## config.mk

```make
export PLATFORM = asap7
export DESIGN_NAME = load_store_unit_flat
export DESIGN_NICKNAME = d
export VERILOG_FILES = /design/src/rtl/load_store_unit_if.sv /design/src/rtl/load_store_unit.sv /design/src/flat_wrapper.sv
export SDC_FILE = /design/constraint.sdc
export NUM_CORES = 1
export LEC_CHECK = 0
export ABC_CLOCK_PERIOD_IN_PS = 420
export BUFFER_PORTS_ARGS = -buffer_cell BUFx2_ASAP7_75t_R
export CORE_MARGIN = 1.2
export CORE_UTILIZATION = 50
export CORNER = WC
export DETAILED_ROUTE_END_ITERATION = 7
export PLACE_DENSITY = 0.81
export SLEW_MARGIN = 20
export SYNTH_ARGS = -nofsm -noshare
export SYNTH_HDL_FRONTEND = slang
export SYNTH_SLANG_ARGS = --single-unit
```

## constraint.sdc

```tcl
# times in ps, capacitances in fF
create_clock -name clk -period 420 [get_ports clk]
set_input_delay 42 -clock clk [delete_from_list [all_inputs] [get_ports clk]]
set_output_delay 42 -clock clk [all_outputs]
set_load 5 [all_outputs]
```

## src/rtl/load_store_unit_if.sv

```systemverilog
// Signal bundle between the MEM stage, the load/store unit and DataMemory.
// The master view belongs to the load/store unit. The slave view belongs to the
// environment: the pipeline request side together with the memory.
interface load_store_unit_if;
  // Pipeline request / response
  logic        cpuReq;
  logic        cpuWrite;
  logic [1:0]  cpuMode;
  logic        cpuSigned;
  logic [31:0] cpuAddr;
  logic [31:0] cpuWData;
  logic        cpuReady;
  logic        cpuDone;
  logic        cpuFault;
  logic [31:0] cpuRData;

  // Data-memory bus
  logic [31:0] memAddr;
  logic [31:0] memWriteData;
  logic [1:0]  memMode;
  logic        memRead;
  logic        memWrite;
  logic [31:0] memReadData;
  logic        memReady;

  modport master (
    input  cpuReq, cpuWrite, cpuMode, cpuSigned, cpuAddr, cpuWData,
    output cpuReady, cpuDone, cpuFault, cpuRData,
    output memAddr, memWriteData, memMode, memRead, memWrite,
    input  memReadData, memReady
  );

  modport slave (
    output cpuReq, cpuWrite, cpuMode, cpuSigned, cpuAddr, cpuWData,
    input  cpuReady, cpuDone, cpuFault, cpuRData,
    input  memAddr, memWriteData, memMode, memRead, memWrite,
    output memReadData, memReady
  );
endinterface

```

## src/rtl/load_store_unit.sv

```systemverilog
// Load/store unit: initiator side of the data-memory interface.
// Accepts one request while idle and checks its alignment. It then holds the
// memory strobes until memReady arrives or the timeout expires. Completion is
// reported with a one-cycle cpuDone pulse, and load data is zero- or
// sign-extended. Every output comes straight from a register.
module load_store_unit #(
  parameter int unsigned TIMEOUT = 16  // REQ cycles without memReady before fault (1..255)
) (
  input logic               clk,
  input logic               rst_n,
  load_store_unit_if.master bus
);

  // Access-size codes shared with DataMemory.
  localparam logic [1:0] MEM_BYTE = 2'd0;
  localparam logic [1:0] MEM_HALF = 2'd1;
  localparam logic [1:0] MEM_WORD = 2'd2;

  localparam int unsigned     CW        = $clog2(TIMEOUT + 1);
  localparam logic [CW-1:0]   CNT_LIMIT = CW'(TIMEOUT);

  typedef enum logic [1:0] {
    S_IDLE,
    S_REQ,
    S_RESP,
    S_FAULT
  } state_e;

  // Unsupported mode codes are treated like misaligned accesses.
  function automatic logic misaligned(input logic [1:0] mode, input logic [1:0] lsb);
    case (mode)
      MEM_BYTE: return 1'b0;
      MEM_HALF: return lsb[0];
      MEM_WORD: return lsb != 2'b00;
      default:  return 1'b1;
    endcase
  endfunction

  // Right-aligned raw read data extended to 32 bits according to size and signedness.
  function automatic logic [31:0] extend_load(input logic [31:0] raw,
                                              input logic [1:0]  mode,
                                              input logic        sgn);
    case (mode)
      MEM_BYTE: return {{24{sgn & raw[7]}},  raw[7:0]};
      MEM_HALF: return {{16{sgn & raw[15]}}, raw[15:0]};
      default:  return raw;
    endcase
  endfunction

  state_e        state_q, state_d;
  logic [CW-1:0] cnt_q, cnt_d;
  logic [CW-1:0] cnt_inc;
  logic [31:0]   addr_q, addr_d;
  logic [31:0]   wdata_q, wdata_d;
  logic [1:0]    mode_q, mode_d;
  logic          signed_q, signed_d;
  logic          read_q, read_d;
  logic          write_q, write_d;
  logic          ready_q, ready_d;
  logic          done_q, done_d;
  logic          fault_q, fault_d;
  logic [31:0]   rdata_q, rdata_d;

  // The counter never exceeds TIMEOUT, so this increment cannot wrap.
  assign cnt_inc = cnt_q + CW'(1);

  // Next state, plus the next value of every registered output.
  always_comb begin
    // NOTE: every signal written here gets a default first, so no path can infer a latch.
    state_d  = state_q;
    cnt_d    = cnt_q;
    addr_d   = '0;
    wdata_d  = '0;
    mode_d   = '0;
    signed_d = signed_q;
    read_d   = 1'b0;
    write_d  = 1'b0;
    ready_d  = 1'b0;
    done_d   = 1'b0;
    fault_d  = 1'b0;
    rdata_d  = '0;

    unique case (state_q)
      S_IDLE: begin
        ready_d = 1'b1;
        if (bus.cpuReq) begin
          ready_d = 1'b0;
          if (misaligned(bus.cpuMode, bus.cpuAddr[1:0])) begin
            state_d = S_FAULT;
            done_d  = 1'b1;
            fault_d = 1'b1;
          end else begin
            state_d  = S_REQ;
            cnt_d    = '0;
            addr_d   = bus.cpuAddr;
            wdata_d  = bus.cpuWData;
            mode_d   = bus.cpuMode;
            signed_d = bus.cpuSigned;
            read_d   = ~bus.cpuWrite;
            write_d  = bus.cpuWrite;
          end
        end
      end

      S_REQ: begin
        if (bus.memReady) begin
          // memReady takes priority over a timeout that expires in the same cycle.
          state_d = S_RESP;
          done_d  = 1'b1;
          if (read_q) begin
            rdata_d = extend_load(bus.memReadData, mode_q, signed_q);
          end
        end else if (cnt_inc == CNT_LIMIT) begin
          state_d = S_FAULT;
          cnt_d   = cnt_inc;
          done_d  = 1'b1;
          fault_d = 1'b1;
        end else begin
          cnt_d   = cnt_inc;
          addr_d  = addr_q;
          wdata_d = wdata_q;
          mode_d  = mode_q;
          read_d  = read_q;
          write_d = write_q;
        end
      end

      S_RESP, S_FAULT: begin
        state_d = S_IDLE;
        ready_d = 1'b1;
      end

      default: begin
        state_d = S_IDLE;
        ready_d = 1'b1;
      end
    endcase
  end

  // State register and registered outputs; reset is sampled on the clock edge.
  always_ff @(posedge clk) begin
    // NOTE: non-blocking assignments, so every register here samples pre-edge values.
    if (!rst_n) begin
      state_q  <= S_IDLE;
      cnt_q    <= '0;
      addr_q   <= '0;
      wdata_q  <= '0;
      mode_q   <= '0;
      signed_q <= 1'b0;
      read_q   <= 1'b0;
      write_q  <= 1'b0;
      ready_q  <= 1'b1;
      done_q   <= 1'b0;
      fault_q  <= 1'b0;
      rdata_q  <= '0;
    end else begin
      state_q  <= state_d;
      cnt_q    <= cnt_d;
      addr_q   <= addr_d;
      wdata_q  <= wdata_d;
      mode_q   <= mode_d;
      signed_q <= signed_d;
      read_q   <= read_d;
      write_q  <= write_d;
      ready_q  <= ready_d;
      done_q   <= done_d;
      fault_q  <= fault_d;
      rdata_q  <= rdata_d;
    end
  end

  assign bus.cpuReady     = ready_q;
  assign bus.cpuDone      = done_q;
  assign bus.cpuFault     = fault_q;
  assign bus.cpuRData     = rdata_q;
  assign bus.memAddr      = addr_q;
  assign bus.memWriteData = wdata_q;
  assign bus.memMode      = mode_q;
  assign bus.memRead      = read_q;
  assign bus.memWrite     = write_q;

endmodule
```

## src/flat_wrapper.sv

```systemverilog
// flat-port wrapper written by rule: the top's interface ports become plain ports
module load_store_unit_flat 
#(
  parameter int unsigned TIMEOUT = 16                                                      
)
  (clk, rst_n, bus_cpuReq, bus_cpuWrite, bus_cpuMode, bus_cpuSigned, bus_cpuAddr, bus_cpuWData, bus_cpuReady, bus_cpuDone, bus_cpuFault, bus_cpuRData, bus_memAddr, bus_memWriteData, bus_memMode, bus_memRead, bus_memWrite, bus_memReadData, bus_memReady);
  load_store_unit_if bus_i ();
  input logic clk;
  input logic rst_n;
  input wire logic [$bits(bus_i.cpuReq)-1:0] bus_cpuReq;
  input wire logic [$bits(bus_i.cpuWrite)-1:0] bus_cpuWrite;
  input wire logic [$bits(bus_i.cpuMode)-1:0] bus_cpuMode;
  input wire logic [$bits(bus_i.cpuSigned)-1:0] bus_cpuSigned;
  input wire logic [$bits(bus_i.cpuAddr)-1:0] bus_cpuAddr;
  input wire logic [$bits(bus_i.cpuWData)-1:0] bus_cpuWData;
  output wire logic [$bits(bus_i.cpuReady)-1:0] bus_cpuReady;
  output wire logic [$bits(bus_i.cpuDone)-1:0] bus_cpuDone;
  output wire logic [$bits(bus_i.cpuFault)-1:0] bus_cpuFault;
  output wire logic [$bits(bus_i.cpuRData)-1:0] bus_cpuRData;
  output wire logic [$bits(bus_i.memAddr)-1:0] bus_memAddr;
  output wire logic [$bits(bus_i.memWriteData)-1:0] bus_memWriteData;
  output wire logic [$bits(bus_i.memMode)-1:0] bus_memMode;
  output wire logic [$bits(bus_i.memRead)-1:0] bus_memRead;
  output wire logic [$bits(bus_i.memWrite)-1:0] bus_memWrite;
  input wire logic [$bits(bus_i.memReadData)-1:0] bus_memReadData;
  input wire logic [$bits(bus_i.memReady)-1:0] bus_memReady;
  assign bus_i.cpuReq = bus_cpuReq;
  assign bus_i.cpuWrite = bus_cpuWrite;
  assign bus_i.cpuMode = bus_cpuMode;
  assign bus_i.cpuSigned = bus_cpuSigned;
  assign bus_i.cpuAddr = bus_cpuAddr;
  assign bus_i.cpuWData = bus_cpuWData;
  assign bus_cpuReady = bus_i.cpuReady;
  assign bus_cpuDone = bus_i.cpuDone;
  assign bus_cpuFault = bus_i.cpuFault;
  assign bus_cpuRData = bus_i.cpuRData;
  assign bus_memAddr = bus_i.memAddr;
  assign bus_memWriteData = bus_i.memWriteData;
  assign bus_memMode = bus_i.memMode;
  assign bus_memRead = bus_i.memRead;
  assign bus_memWrite = bus_i.memWrite;
  assign bus_i.memReadData = bus_memReadData;
  assign bus_i.memReady = bus_memReady;
  load_store_unit #(.TIMEOUT(TIMEOUT)) u_core (.clk(clk), .rst_n(rst_n), .bus(bus_i));
endmodule
```

==> results.md, run 1 <==
* Outcome: finished, final reports clean
* DR vias at 6386
* Fin crit share at 0.927
* CP Capture Type: flip-flop
* HP Class: primary input to flip-flop
* Area delta synth->final at 34.6%
* Critical path arrival at 462 ps
* Global-route wire length before repair at 2870 um
* Fin crit period at 389 ps
* Total number of yosys warnings at 1
* Pwr/cell area at 4870 nW/um^2
* Reg2reg path depth at 5
* Initial core utilization at 0.518
* Post-Place Setup Slack at 47.1 ps
* Switching Power at 127 uW
* Fillers at 593
* Clock-pin slew on the worst setup and hold paths at 42 ps
* Setup_tns at 0 ps
* Worst vdd ir at 2.33 mV
* Setup Crit Path Kind: flip-flop to flip-flop
* Maximum fanout along the worst path at 42
* Vias/cell at 6.56
* Most frequent cells in the layout: BUFx2, INVx1, DFFHQNx1
* CP delay by family, top: flip-flops
* Commonest non-fill, non-tap cell in the layout: BUFx2
* Final #Nets at 988
* Postcts setup bufs at 0
* Internal power at 340 uW
* Nature of the critical path startpoint: flip-flop
* Fraction of layout cells with a size suffix above 1 at 0.537
* Sink Count at 111
* Cells after Synth at 588
* Switch share at 0.271
* Core Area at 138 sq um
* Cell Rows at 43
* Placed cell areas at 85.9 sq um
* Vias in the first global route at 6053
* Sequential fraction of design power at 0.551
* FFs w/ async S/R, synth at 0
* I/O Pins at 207
* Pin count of the biggest net entering global routing at 74
* Synthesized cell area at 71.4 sq um
* CP Cell Sequence: AND2x2 > NAND2x1 > BUFx6f > OA33x2 > NOR2x1
* Synth Register Bits at 111
* Worst path bufs/invs at 1
* Seq/Total Area, Yosys at 0.453
* HP Start: bus_cpuAddr[0]
* Worst-skew pair later-pin latency at 96 ps
* Clock power share at 0.241
* Syn_nets at 692
* Final antenna-violating net count at 0
* GP Congestion at 0.559
* Dominant synthesized flop cell: DFFHQNx1
* Final WL at 1870 um
* Final Hold Violating Endpoints at 0
* Max Clk Rate at 2570 MHz
* CTS tree: done
* Leakage Power at 1.26 uW
* Clock root buffer: BUFx4
* Reg2reg end: u_core.bus.memWriteData[7]
* Largest stage delay, worst path at 109 ps
* Die Wd at 14.4 um
* First DRT Iteration DRCs at 264
* Final Slew Violations at 0
* Logic pwr share at 0.208
* Input/output buffers at 206
* Num CTS Buffers at 9
* RR Startpoint: u_core.state_q[1]
* Actual slew at the worst max-slew pin at 177 ps
* Final setup viols at 0
* Max-cap violation count at 0
* Post-synthesis cell type count at 27
* Critical-path top delay cell: DFFHQNx1
* Die area at 206 sq um
* H-tree levels at 3
* Setup ws final at 30.9 ps
* Worst relative slew slack at 0.445
* Syn avg cell area at 0.121 sq um
* Inserted Diodes at 0
* Layout Utilization at 0.697
* Endpoint of the worst hold path: u_core.bus.memAddr[0]
* Total GRT Usage at 0.106
* Remaining Overflow, GRT at 0
* DP HPWL at 1220 um
* Max clock buf depth at 2
* Die height at 14.4 um
* Drt pass-1 iters at 4
* Hold depth at 3
* Drt drc at 0
* Reg-to-reg slack, setup at 31 ps
* Cell area after layout at 96.2 sq um
* Unrepaired setup endpoints after global routing: no
* Clock Skews at 6.53 ps
* Required time of the critical path at 492 ps
* Wire per inst at 1.91 um
synthesized netlist by cell type, types with 6 or more instances:
cell / instances / area (sq um)
OA21x2: 19 / 1.94
AOI21x1: 8 / 0.933
BUFx3: 9 / 0.787
NOR2x1: 69 / 6.04
DFFHQNx1: 111 / 32.4
AND3x1: 11 / 0.962
BUFx2: 43 / 3.13
OAI21x1: 8 / 0.933
OA211x2: 6 / 0.700
AND2x2: 26 / 2.27
OA33x2: 64 / 9.33
INVx1: 178 / 7.79
area by class of cell:
class	count	area, sq um	area share
Clock buffer	14	1.28	0.0133
Clock inverter	1	0.0729	0.000758
Inverter	178	7.84	0.0816
Multi-Input combinational cell	244	26.8	0.279
Sequential cell	111	32.4	0.337
Tap cell	86	2.51	0.0261
Timing Repair Buffer	340	25.3	0.263
kinds of logic (layout without fill, tap and decap cells):
family                 after synthesis  count (layout)  synth area share
buffers and inverters              233             533             0.172
flip-flops                         111             111             0.453
AO/OA/AOI/OAI                      122             122             0.222
AND/OR/NAND/NOR                    122             122             0.153
stage by stage:
| step | total power (uW) | hold WS [ps] | cells |
|---|---|---|---|
| 2_1_floorplan | 328 | 44.9 | 588 |
| 3_3_place_gp | 349 | 72.8 | 837 |
| 3_5_place_dp | 350 | 72.9 | 837 |
| 4_1_cts | 467 | 0.147 | 959 |
| 5_1_grt | 480 | 1.73 | 974 |
| 6_report | 468 | 8.99 | 974 |
worst max path at each step:
| stage | startpoint | to | slack, ps | cells after the start |
|---|---|---|---|---|
| floorplan | u_core.cnt_q[0] | u_core.bus.cpuDone | 64 | 7 |
| global route | u_core.bus.memMode[0] | bus_memMode[0] | 15 | 3 |
| finish | u_core.state_q[1] | u_core.bus.memWriteData[7] | 31 | 5 |
| detailed placement | u_core.state_q[1] | u_core.bus.memAddr[14] | 47 | 5 |
| global placement | u_core.state_q[1] | u_core.bus.memWriteData[1] | 53 | 5 |
| CTS | u_core.bus.memMode[0] | bus_memMode[0] | 33 | 3 |
registers in the layout, summed over array words and instances (netlist names), 2 cells and up:
signal / count
u_core.bus.cpuRData: 32
u_core.bus.memAddr: 32
u_core.bus.memMode: 2
u_core.bus.memWriteData: 32
u_core.cnt_q: 5
u_core.state_q: 2
worst min-delay path, cell delays in order:
cell    delay [ps]
BUFx2           28
AND2x2          32
AO32x1          29
power groups by stage:
stage / registers, uW / logic, uW / clock network [uW]
CTS: 258 / 94.4 / 114
detailed placement: 268 / 82.0 / 0
global route: 258 / 101 / 121
global placement: 268 / 81.0 / 0
finish: 258 / 97.1 / 113
floorplan: 268 / 60.0 / 0
repair_timing:
| item | in CTS | in global routing |
|---|---|---|
| hold endpoints to repair | 84 | 15 |
| gates resized for setup | 1 | 0 |
| setup endpoints to repair | 1 | 0 |
| hold buffers | 107 | 15 |
layer usage:
metal | part of all wire | up-vias | wire length [um] | track usage
M5 | 0.048 | 0 | 90 | 0.0409
M3 | 0.46 | 584 | 857 | 0.199
M6 | 0 | 0 | 0 | 0
M7 | 0 | - | 0 | 0
M1 | - | 2492 | - | -
M4 | 0.17 | 106 | 308 | 0.0586
M2 | 0.33 | 3204 | 607 | 0.221
Power figures use the tool's default switching activity.
==> run 2: changes to the inputs <==
- CORE_UTILIZATION: 50 -> 41
- PLACE_DENSITY: 0.81 -> 0.69
==> run 2 against run 1 <==
  * Final area is 1.3% higher
  * Count of clock-buffer cells in the layout unchanged
  * Die area grew 18%
  * Critical path depth unchanged
  * Maximum frequency is 2.7% lower
  * Utilization decreased by 12 points
  * Sequential power about the same
  * Final cell count rose by 1.7%
  * Wire length down 3.6%
  * Critical path type unchanged
  * Sequential share of layout area fell by 0.43 points
  * Combinational power is 0.4% lower
==> results.md, run 2 (synthesized netlist as in run 1, its figures left out) <==
* Drt drc at 0 (unchanged)
* Clock-pin slew on the worst setup and hold paths at 44 ps (+2 ps)
* WL M4 at 218 um (-29%)
* Critical path arrival at 473 ps (+12 ps)
* HP Class: primary input to flip-flop
* Core Area at 170 sq um (+23%)
* Total GRT Usage at 0.0883 (-0.0172)
* Logic pwr share at 0.196 (-0.012)
* Fin crit period at 400 ps (+10.8 ps)
* Drt pass-1 iters at 4 (unchanged)
* Finished Layout Cells at 991 (+1.7%)
* Commonest non-fill, non-tap cell in the layout: BUFx2
* Remaining Overflow, GRT at 0 (unchanged)
* Worst relative slew slack at 0.469 (+0.0236)
* Sink Count at 111 (unchanged)
* Final Hold Violating Endpoints at 0 (unchanged)
* CTS tree: done
* Max clock buf depth at 2 (unchanged)
* Pin count of the biggest net entering global routing at 74 (unchanged)
* Vias/cell at 6.22 (-5.2%)
* Postcts setup bufs at 0 (unchanged)
* Switching Power at 130 uW (+2.5%)
* Setup_tns at 0 ps (unchanged)
* Area delta synth->final at 36.4%
* Largest stage delay, worst path at 108 ps (about the same)
* Global-route wire length before repair at 2840 um (-1.1%)
* Fraction of layout cells with a size suffix above 1 at 0.540 (+0.00250)
* Inserted Diodes at 0 (unchanged)
* Leakage Power at 1.28 uW (+1.7%)
* Switch share at 0.264 (-0.00701)
* Actual slew at the worst max-slew pin at 170 ps (-7.56 ps)
* Clock power share at 0.280 (+0.039)
* Setup Crit Path Kind: flip-flop to flip-flop
* Max Clk Rate at 2500 MHz (-2.7%)
* GP Congestion at 0.550 (-1.7%)
* Cell Rows at 48 (+12%)
* DR vias at 6162 (-3.5%)
* Sequential fraction of design power at 0.523 (-0.028)
* Nature of the critical path startpoint: flip-flop
* DP HPWL at 1240 um (+1.6%)
* Final setup viols at 0 (unchanged)
* Maximum fanout along the worst path at 20 (-52%)
* Max-cap violation count at 0 (unchanged)
* Clock root buffer: BUFx4
* Final antenna-violating net count at 0 (unchanged)
* Unrepaired setup endpoints after global routing: no
* I/O Pins at 207 (unchanged)
* Most frequent cells in the layout: BUFx2, INVx1, DFFHQNx1
* M3 wire length at 833 um (-2.8%)
* Critical-path top delay cell: DFFHQNx1
* Die height at 15.6 um (+8.7%)
* Internal power at 361 uW (+6.2%)
* Worst-skew pair later-pin latency at 97 ps (about the same)
* Pwr/cell area at 5050 nW/um^2 (+3.9%)
* Outcome: finished, final reports clean
* Clock Skews at 7.14 ps (+0.607 ps)
* Worst vdd ir at 1.82 mV (-22%)
* Fin crit share at 0.952 (+0.0258)
* Num CTS Buffers at 9 (unchanged)
* H-tree levels at 3 (unchanged)
* Required time of the critical path at 493 ps (about the same)
* Vias in the first global route at 6114 (+1.0%)
* CP Cell Sequence: AND2x2 > NAND2x1 > BUFx2 > OA33x2 > NOR2x1
* Wire per inst at 1.81 um (-5.3%)
* Die area at 243 sq um (+18%)
* Final #Nets at 995 (+0.71%)
* Final Slew Violations at 0 (unchanged)
* First DRT Iteration DRCs at 164 (-38%)
* CP delay by family, top: flip-flops
* Final WL at 1800 um (-3.6%)
* CP Capture Type: flip-flop
* Worst path bufs/invs at 1 (unchanged)
* M2 WL at 630 um (+3.8%)
* # placed instances at 852 (+1.8%)
* Input/output buffers at 206 (unchanged)
* Die Wd at 15.6 um (+8.7%)
* Initial core utilization at 0.420 (-0.0979)
==> run 2: metal layers <==
metal  GRT usage  vias to the layer above
M7             0                        -
M6             0                        4
M5        0.0401                        4
M4        0.0366                      105
M3         0.174                      458
M2         0.183                     3085
M1             -                     2506
==> run 2: through the flow <==
step                hold WS (ps)  instance area [sq um]  total power [uW]  setup slack (ps)  utilization
floorplan                   44.9                   71.4               328              63.7            -
global placement            72.6                   86.5               350              45.9        0.509
detailed placement          72.7                   86.5               351              35.1        0.509
CTS                      0.00772                   96.9               494              1.34        0.570
global route               0.435                   97.4               507              5.26        0.573
finish                      8.23                   97.4               492              20.0        0.573
==> run 2: final timing paths <==
kind / startpoint / to / slack, ps / cells after the start
max: u_core.state_q[1] / u_core.bus.memWriteData[14] / 20 / 5
min: bus_cpuMode[1] / u_core.bus.memMode[1] / 8 / 3
max reg2reg: u_core.state_q[1] / u_core.bus.memWriteData[14] / 20 / 5
min reg2reg: u_core.bus.memWriteData[21] / u_core.bus.memWriteData[21] / 96 / 2
==> run 2: cell type report <==
cell class	instances	area [sq um]
inverters	178	7.83
multi-input cells	244	26.8
clock inverters	1	0.0729
clock buffers	14	1.76
flip-flops and latches	111	32.4
well taps	96	2.80
fillers	810	72.7
repair buffers	347	25.8
==> run 2: worst register-to-register path: stages (launching register included) <==
cell and delay, ps:
DFFHQNx1 108, AND2x2 47, NAND2x1 41, BUFx2 81, OA33x2 81, NOR2x1 19
==> run 2: timing repair <==
| item | 4_1_cts | 5_1_grt |
|---|---|---|
| setup endpoints to repair | 0 | 1 |
| hold buffers | 117 | 7 |
| endpoints found under the hold margin | 95 | 7 |
| resized for setup | 0 | 1 |
==> run 2: power groups by stage <==
stage | Combinational [uW] | Sequential (uW) | Clock (uW)
4_1_cts | 95.8 | 258 | 140
3_3_place_gp | 81.4 | 268 | 0
6_report | 96.7 | 258 | 138
3_5_place_dp | 82.1 | 268 | 0
5_1_grt | 101 | 258 | 148
2_1_floorplan | 60.0 | 268 | 0
==> run 3: changes to the inputs <==
- GPL_ROUTABILITY_DRIVEN: not set -> 0
- HOLD_SLACK_MARGIN: not set -> 5.0
- PLACE_DENSITY: 0.69 -> not set
- PLACE_DENSITY_LB_ADDON: not set -> 0.1
==> run 3 against run 2 <==
  * Sequential share of layout area fell by 0.27 points
  * Sequential power barely moved
  * Clock power rose by 3%
  * Global-route usage barely moved
  * Final area rose by 0.81%
==> results.md, run 3 (synthesized netlist as in run 1, its figures left out) <==
* DR vias at 6180 (+0.29%)
* Commonest non-fill, non-tap cell in the layout: BUFx2
* HP Class: primary input to flip-flop
* Final Hold Violating Endpoints at 0 (unchanged)
* Global-route wire length before repair at 2830 um (-0.39%)
* Fin crit share at 0.975 (+0.0225)
* Total power at 497 uW (+0.98%)
* Max clock buf depth at 2 (unchanged)
* Core Area at 170 sq um (unchanged)
* Outcome: finished, final reports clean
* Pin count of the biggest net entering global routing at 67 (-9.5%)
* Hold depth at 3 (unchanged)
* DP HPWL at 1240 um (+0.35%)
* Die height at 15.6 um (unchanged)
* Final Slew Violations at 0 (unchanged)
* Drt drc at 0 (unchanged)
* First DRT Iteration DRCs at 220 (+34%)
* Fin crit period at 409 ps (+9.43 ps)
* Maximum fanout along the worst path at 22 (+10%)
* Inserted Diodes at 0 (unchanged)
* Fraction of layout cells with a size suffix above 1 at 0.545 (+0.00559)
* Die Wd at 15.6 um (unchanged)
* Required time of the critical path at 517 ps (+24 ps)
* Num CTS Buffers at 9 (unchanged)
* Most frequent cells in the layout: BUFx2, INVx1, DFFHQNx1
* Worst vdd ir at 1.88 mV (+3.2%)
* Reg2reg path depth at 6 (+1)
* Sink Count at 111 (unchanged)
* CP Capture Type: flip-flop
* Final setup viols at 0 (unchanged)
* Setup Crit Path Kind: flip-flop to flip-flop
* Initial core utilization at 0.420 (unchanged)
* Final #Nets at 1005 (+1.0%)
* Worst-skew pair later-pin latency at 97 ps (about the same)
* Cell Rows at 48 (unchanged)
* Leakage Power at 1.30 uW (+1.6%)
* Critical path arrival at 507 ps (+33 ps)
* Pwr/cell area at 5060 nW/um^2 (+0.17%)
* Actual slew at the worst max-slew pin at 163 ps (-6.83 ps)
* Unrepaired setup endpoints after global routing: no
* CTS tree: done
* Remaining Overflow, GRT at 0 (unchanged)
* Postcts setup bufs at 0 (unchanged)
* Total GRT Usage at 0.0879 (-0.000464)
* Area delta synth->final at 37.5%
* H-tree levels at 3 (unchanged)
* Wire per inst at 1.78 um (-2.0%)
* Final antenna-violating net count at 0 (unchanged)
* Max-cap violation count at 0 (unchanged)
* Input/output buffers at 206 (unchanged)
* Reg-to-reg slack, setup at 11 ps (-9 ps)
* Fillers at 930 (+15%)
* Final WL at 1780 um (-0.89%)
* Max Clk Rate at 2440 MHz (-2.3%)
* Drt pass-1 iters at 4 (unchanged)
* I/O Pins at 207 (unchanged)
* Vias in the first global route at 6132 (+0.29%)
* Setup_tns at 0 ps (unchanged)
* Clock Skews at 7.34 ps (+0.205 ps)
* Vias/cell at 6.17 (-0.81%)
* Die area at 243 sq um (unchanged)
* Worst relative slew slack at 0.490 (+0.0214)
* Clock root buffer: BUFx4
* Clock-pin slew on the worst setup and hold paths at 45 ps (about the same)
* Nature of the critical path startpoint: flip-flop
run 3: changes by cell type in the layout (fill, tap and decap cells not counted):
cell	delta
BUFx10	-2
BUFx2	+14
BUFx4f	-1
BUFx6f	-1
BUFx24	+1
run 3: final timing paths:
check	from	end
setup / recovery	u_core.cnt_q[2]	u_core.bus.memWriteData[23]
hold / removal	rst_n	u_core.bus.memMode[1]
setup reg to reg	u_core.cnt_q[2]	u_core.bus.memWriteData[23]
hold reg to reg	u_core.bus.memAddr[20]	u_core.bus.memAddr[20]
run 3: report_power, final:
part / switching, uW / total (uW) / internal (uW) / leakage (uW)
combinational: 49.8 / 97.1 / 46.3 / 0.984
clock: 76.0 / 142 / 66.4 / 0.0348
sequential: 3.61 / 258 / 254 / 0.284
run 3: metrics by stage:
step,instance area (sq um),setup WS [ps],std cells,util,hold WS (ps)
after global routing,98.2,0.0632,1002,0.577,7.99
after global placement,86.5,51.4,853,0.509,72.3
after floorplan,71.4,63.7,588,-,44.9
after CTS,98.0,1.29,1000,0.576,5.52
final,98.2,10.6,1002,0.577,15.0
after detailed placement,86.5,45.3,853,0.509,72.9
run 3: worst max-delay path: stages, from the launching register on:
cell and delay (ps):
DFFHQNx1 103, OR4x1 77, NOR2x2 67, BUFx6f 62
OA33x2 48, NOR2x1 15, BUFx2 32
run 3: layout make-up:
class                   count  area (sq um)  area share
well taps                  96          2.80      0.0285
clock buffers              15          1.90      0.0193
multi-input cells         244          26.8       0.273
clock inverters             1        0.0729    0.000743
inverters                 178          7.83      0.0797
repair buffers            357          26.4       0.269
flip-flops and latches    111          32.4       0.330
run 3: timing repair:
item	CTS	global route
hold buffers	131	2
setup endpoints to repair	0	3
resized for setup	0	1
hold endpoints to repair	100	2
run 3: metal layers:
metal | vias to the layer above | global-route usage | wire length, um
M1 | 2527 | - | -
M2 | 3127 | 0.195 | 700
M3 | 408 | 0.164 | 797
M4 | 118 | 0.0332 | 177
M5 | 0 | 0.0399 | 106
M6 | 0 | 0 | 0
M7 | - | 0 | 0
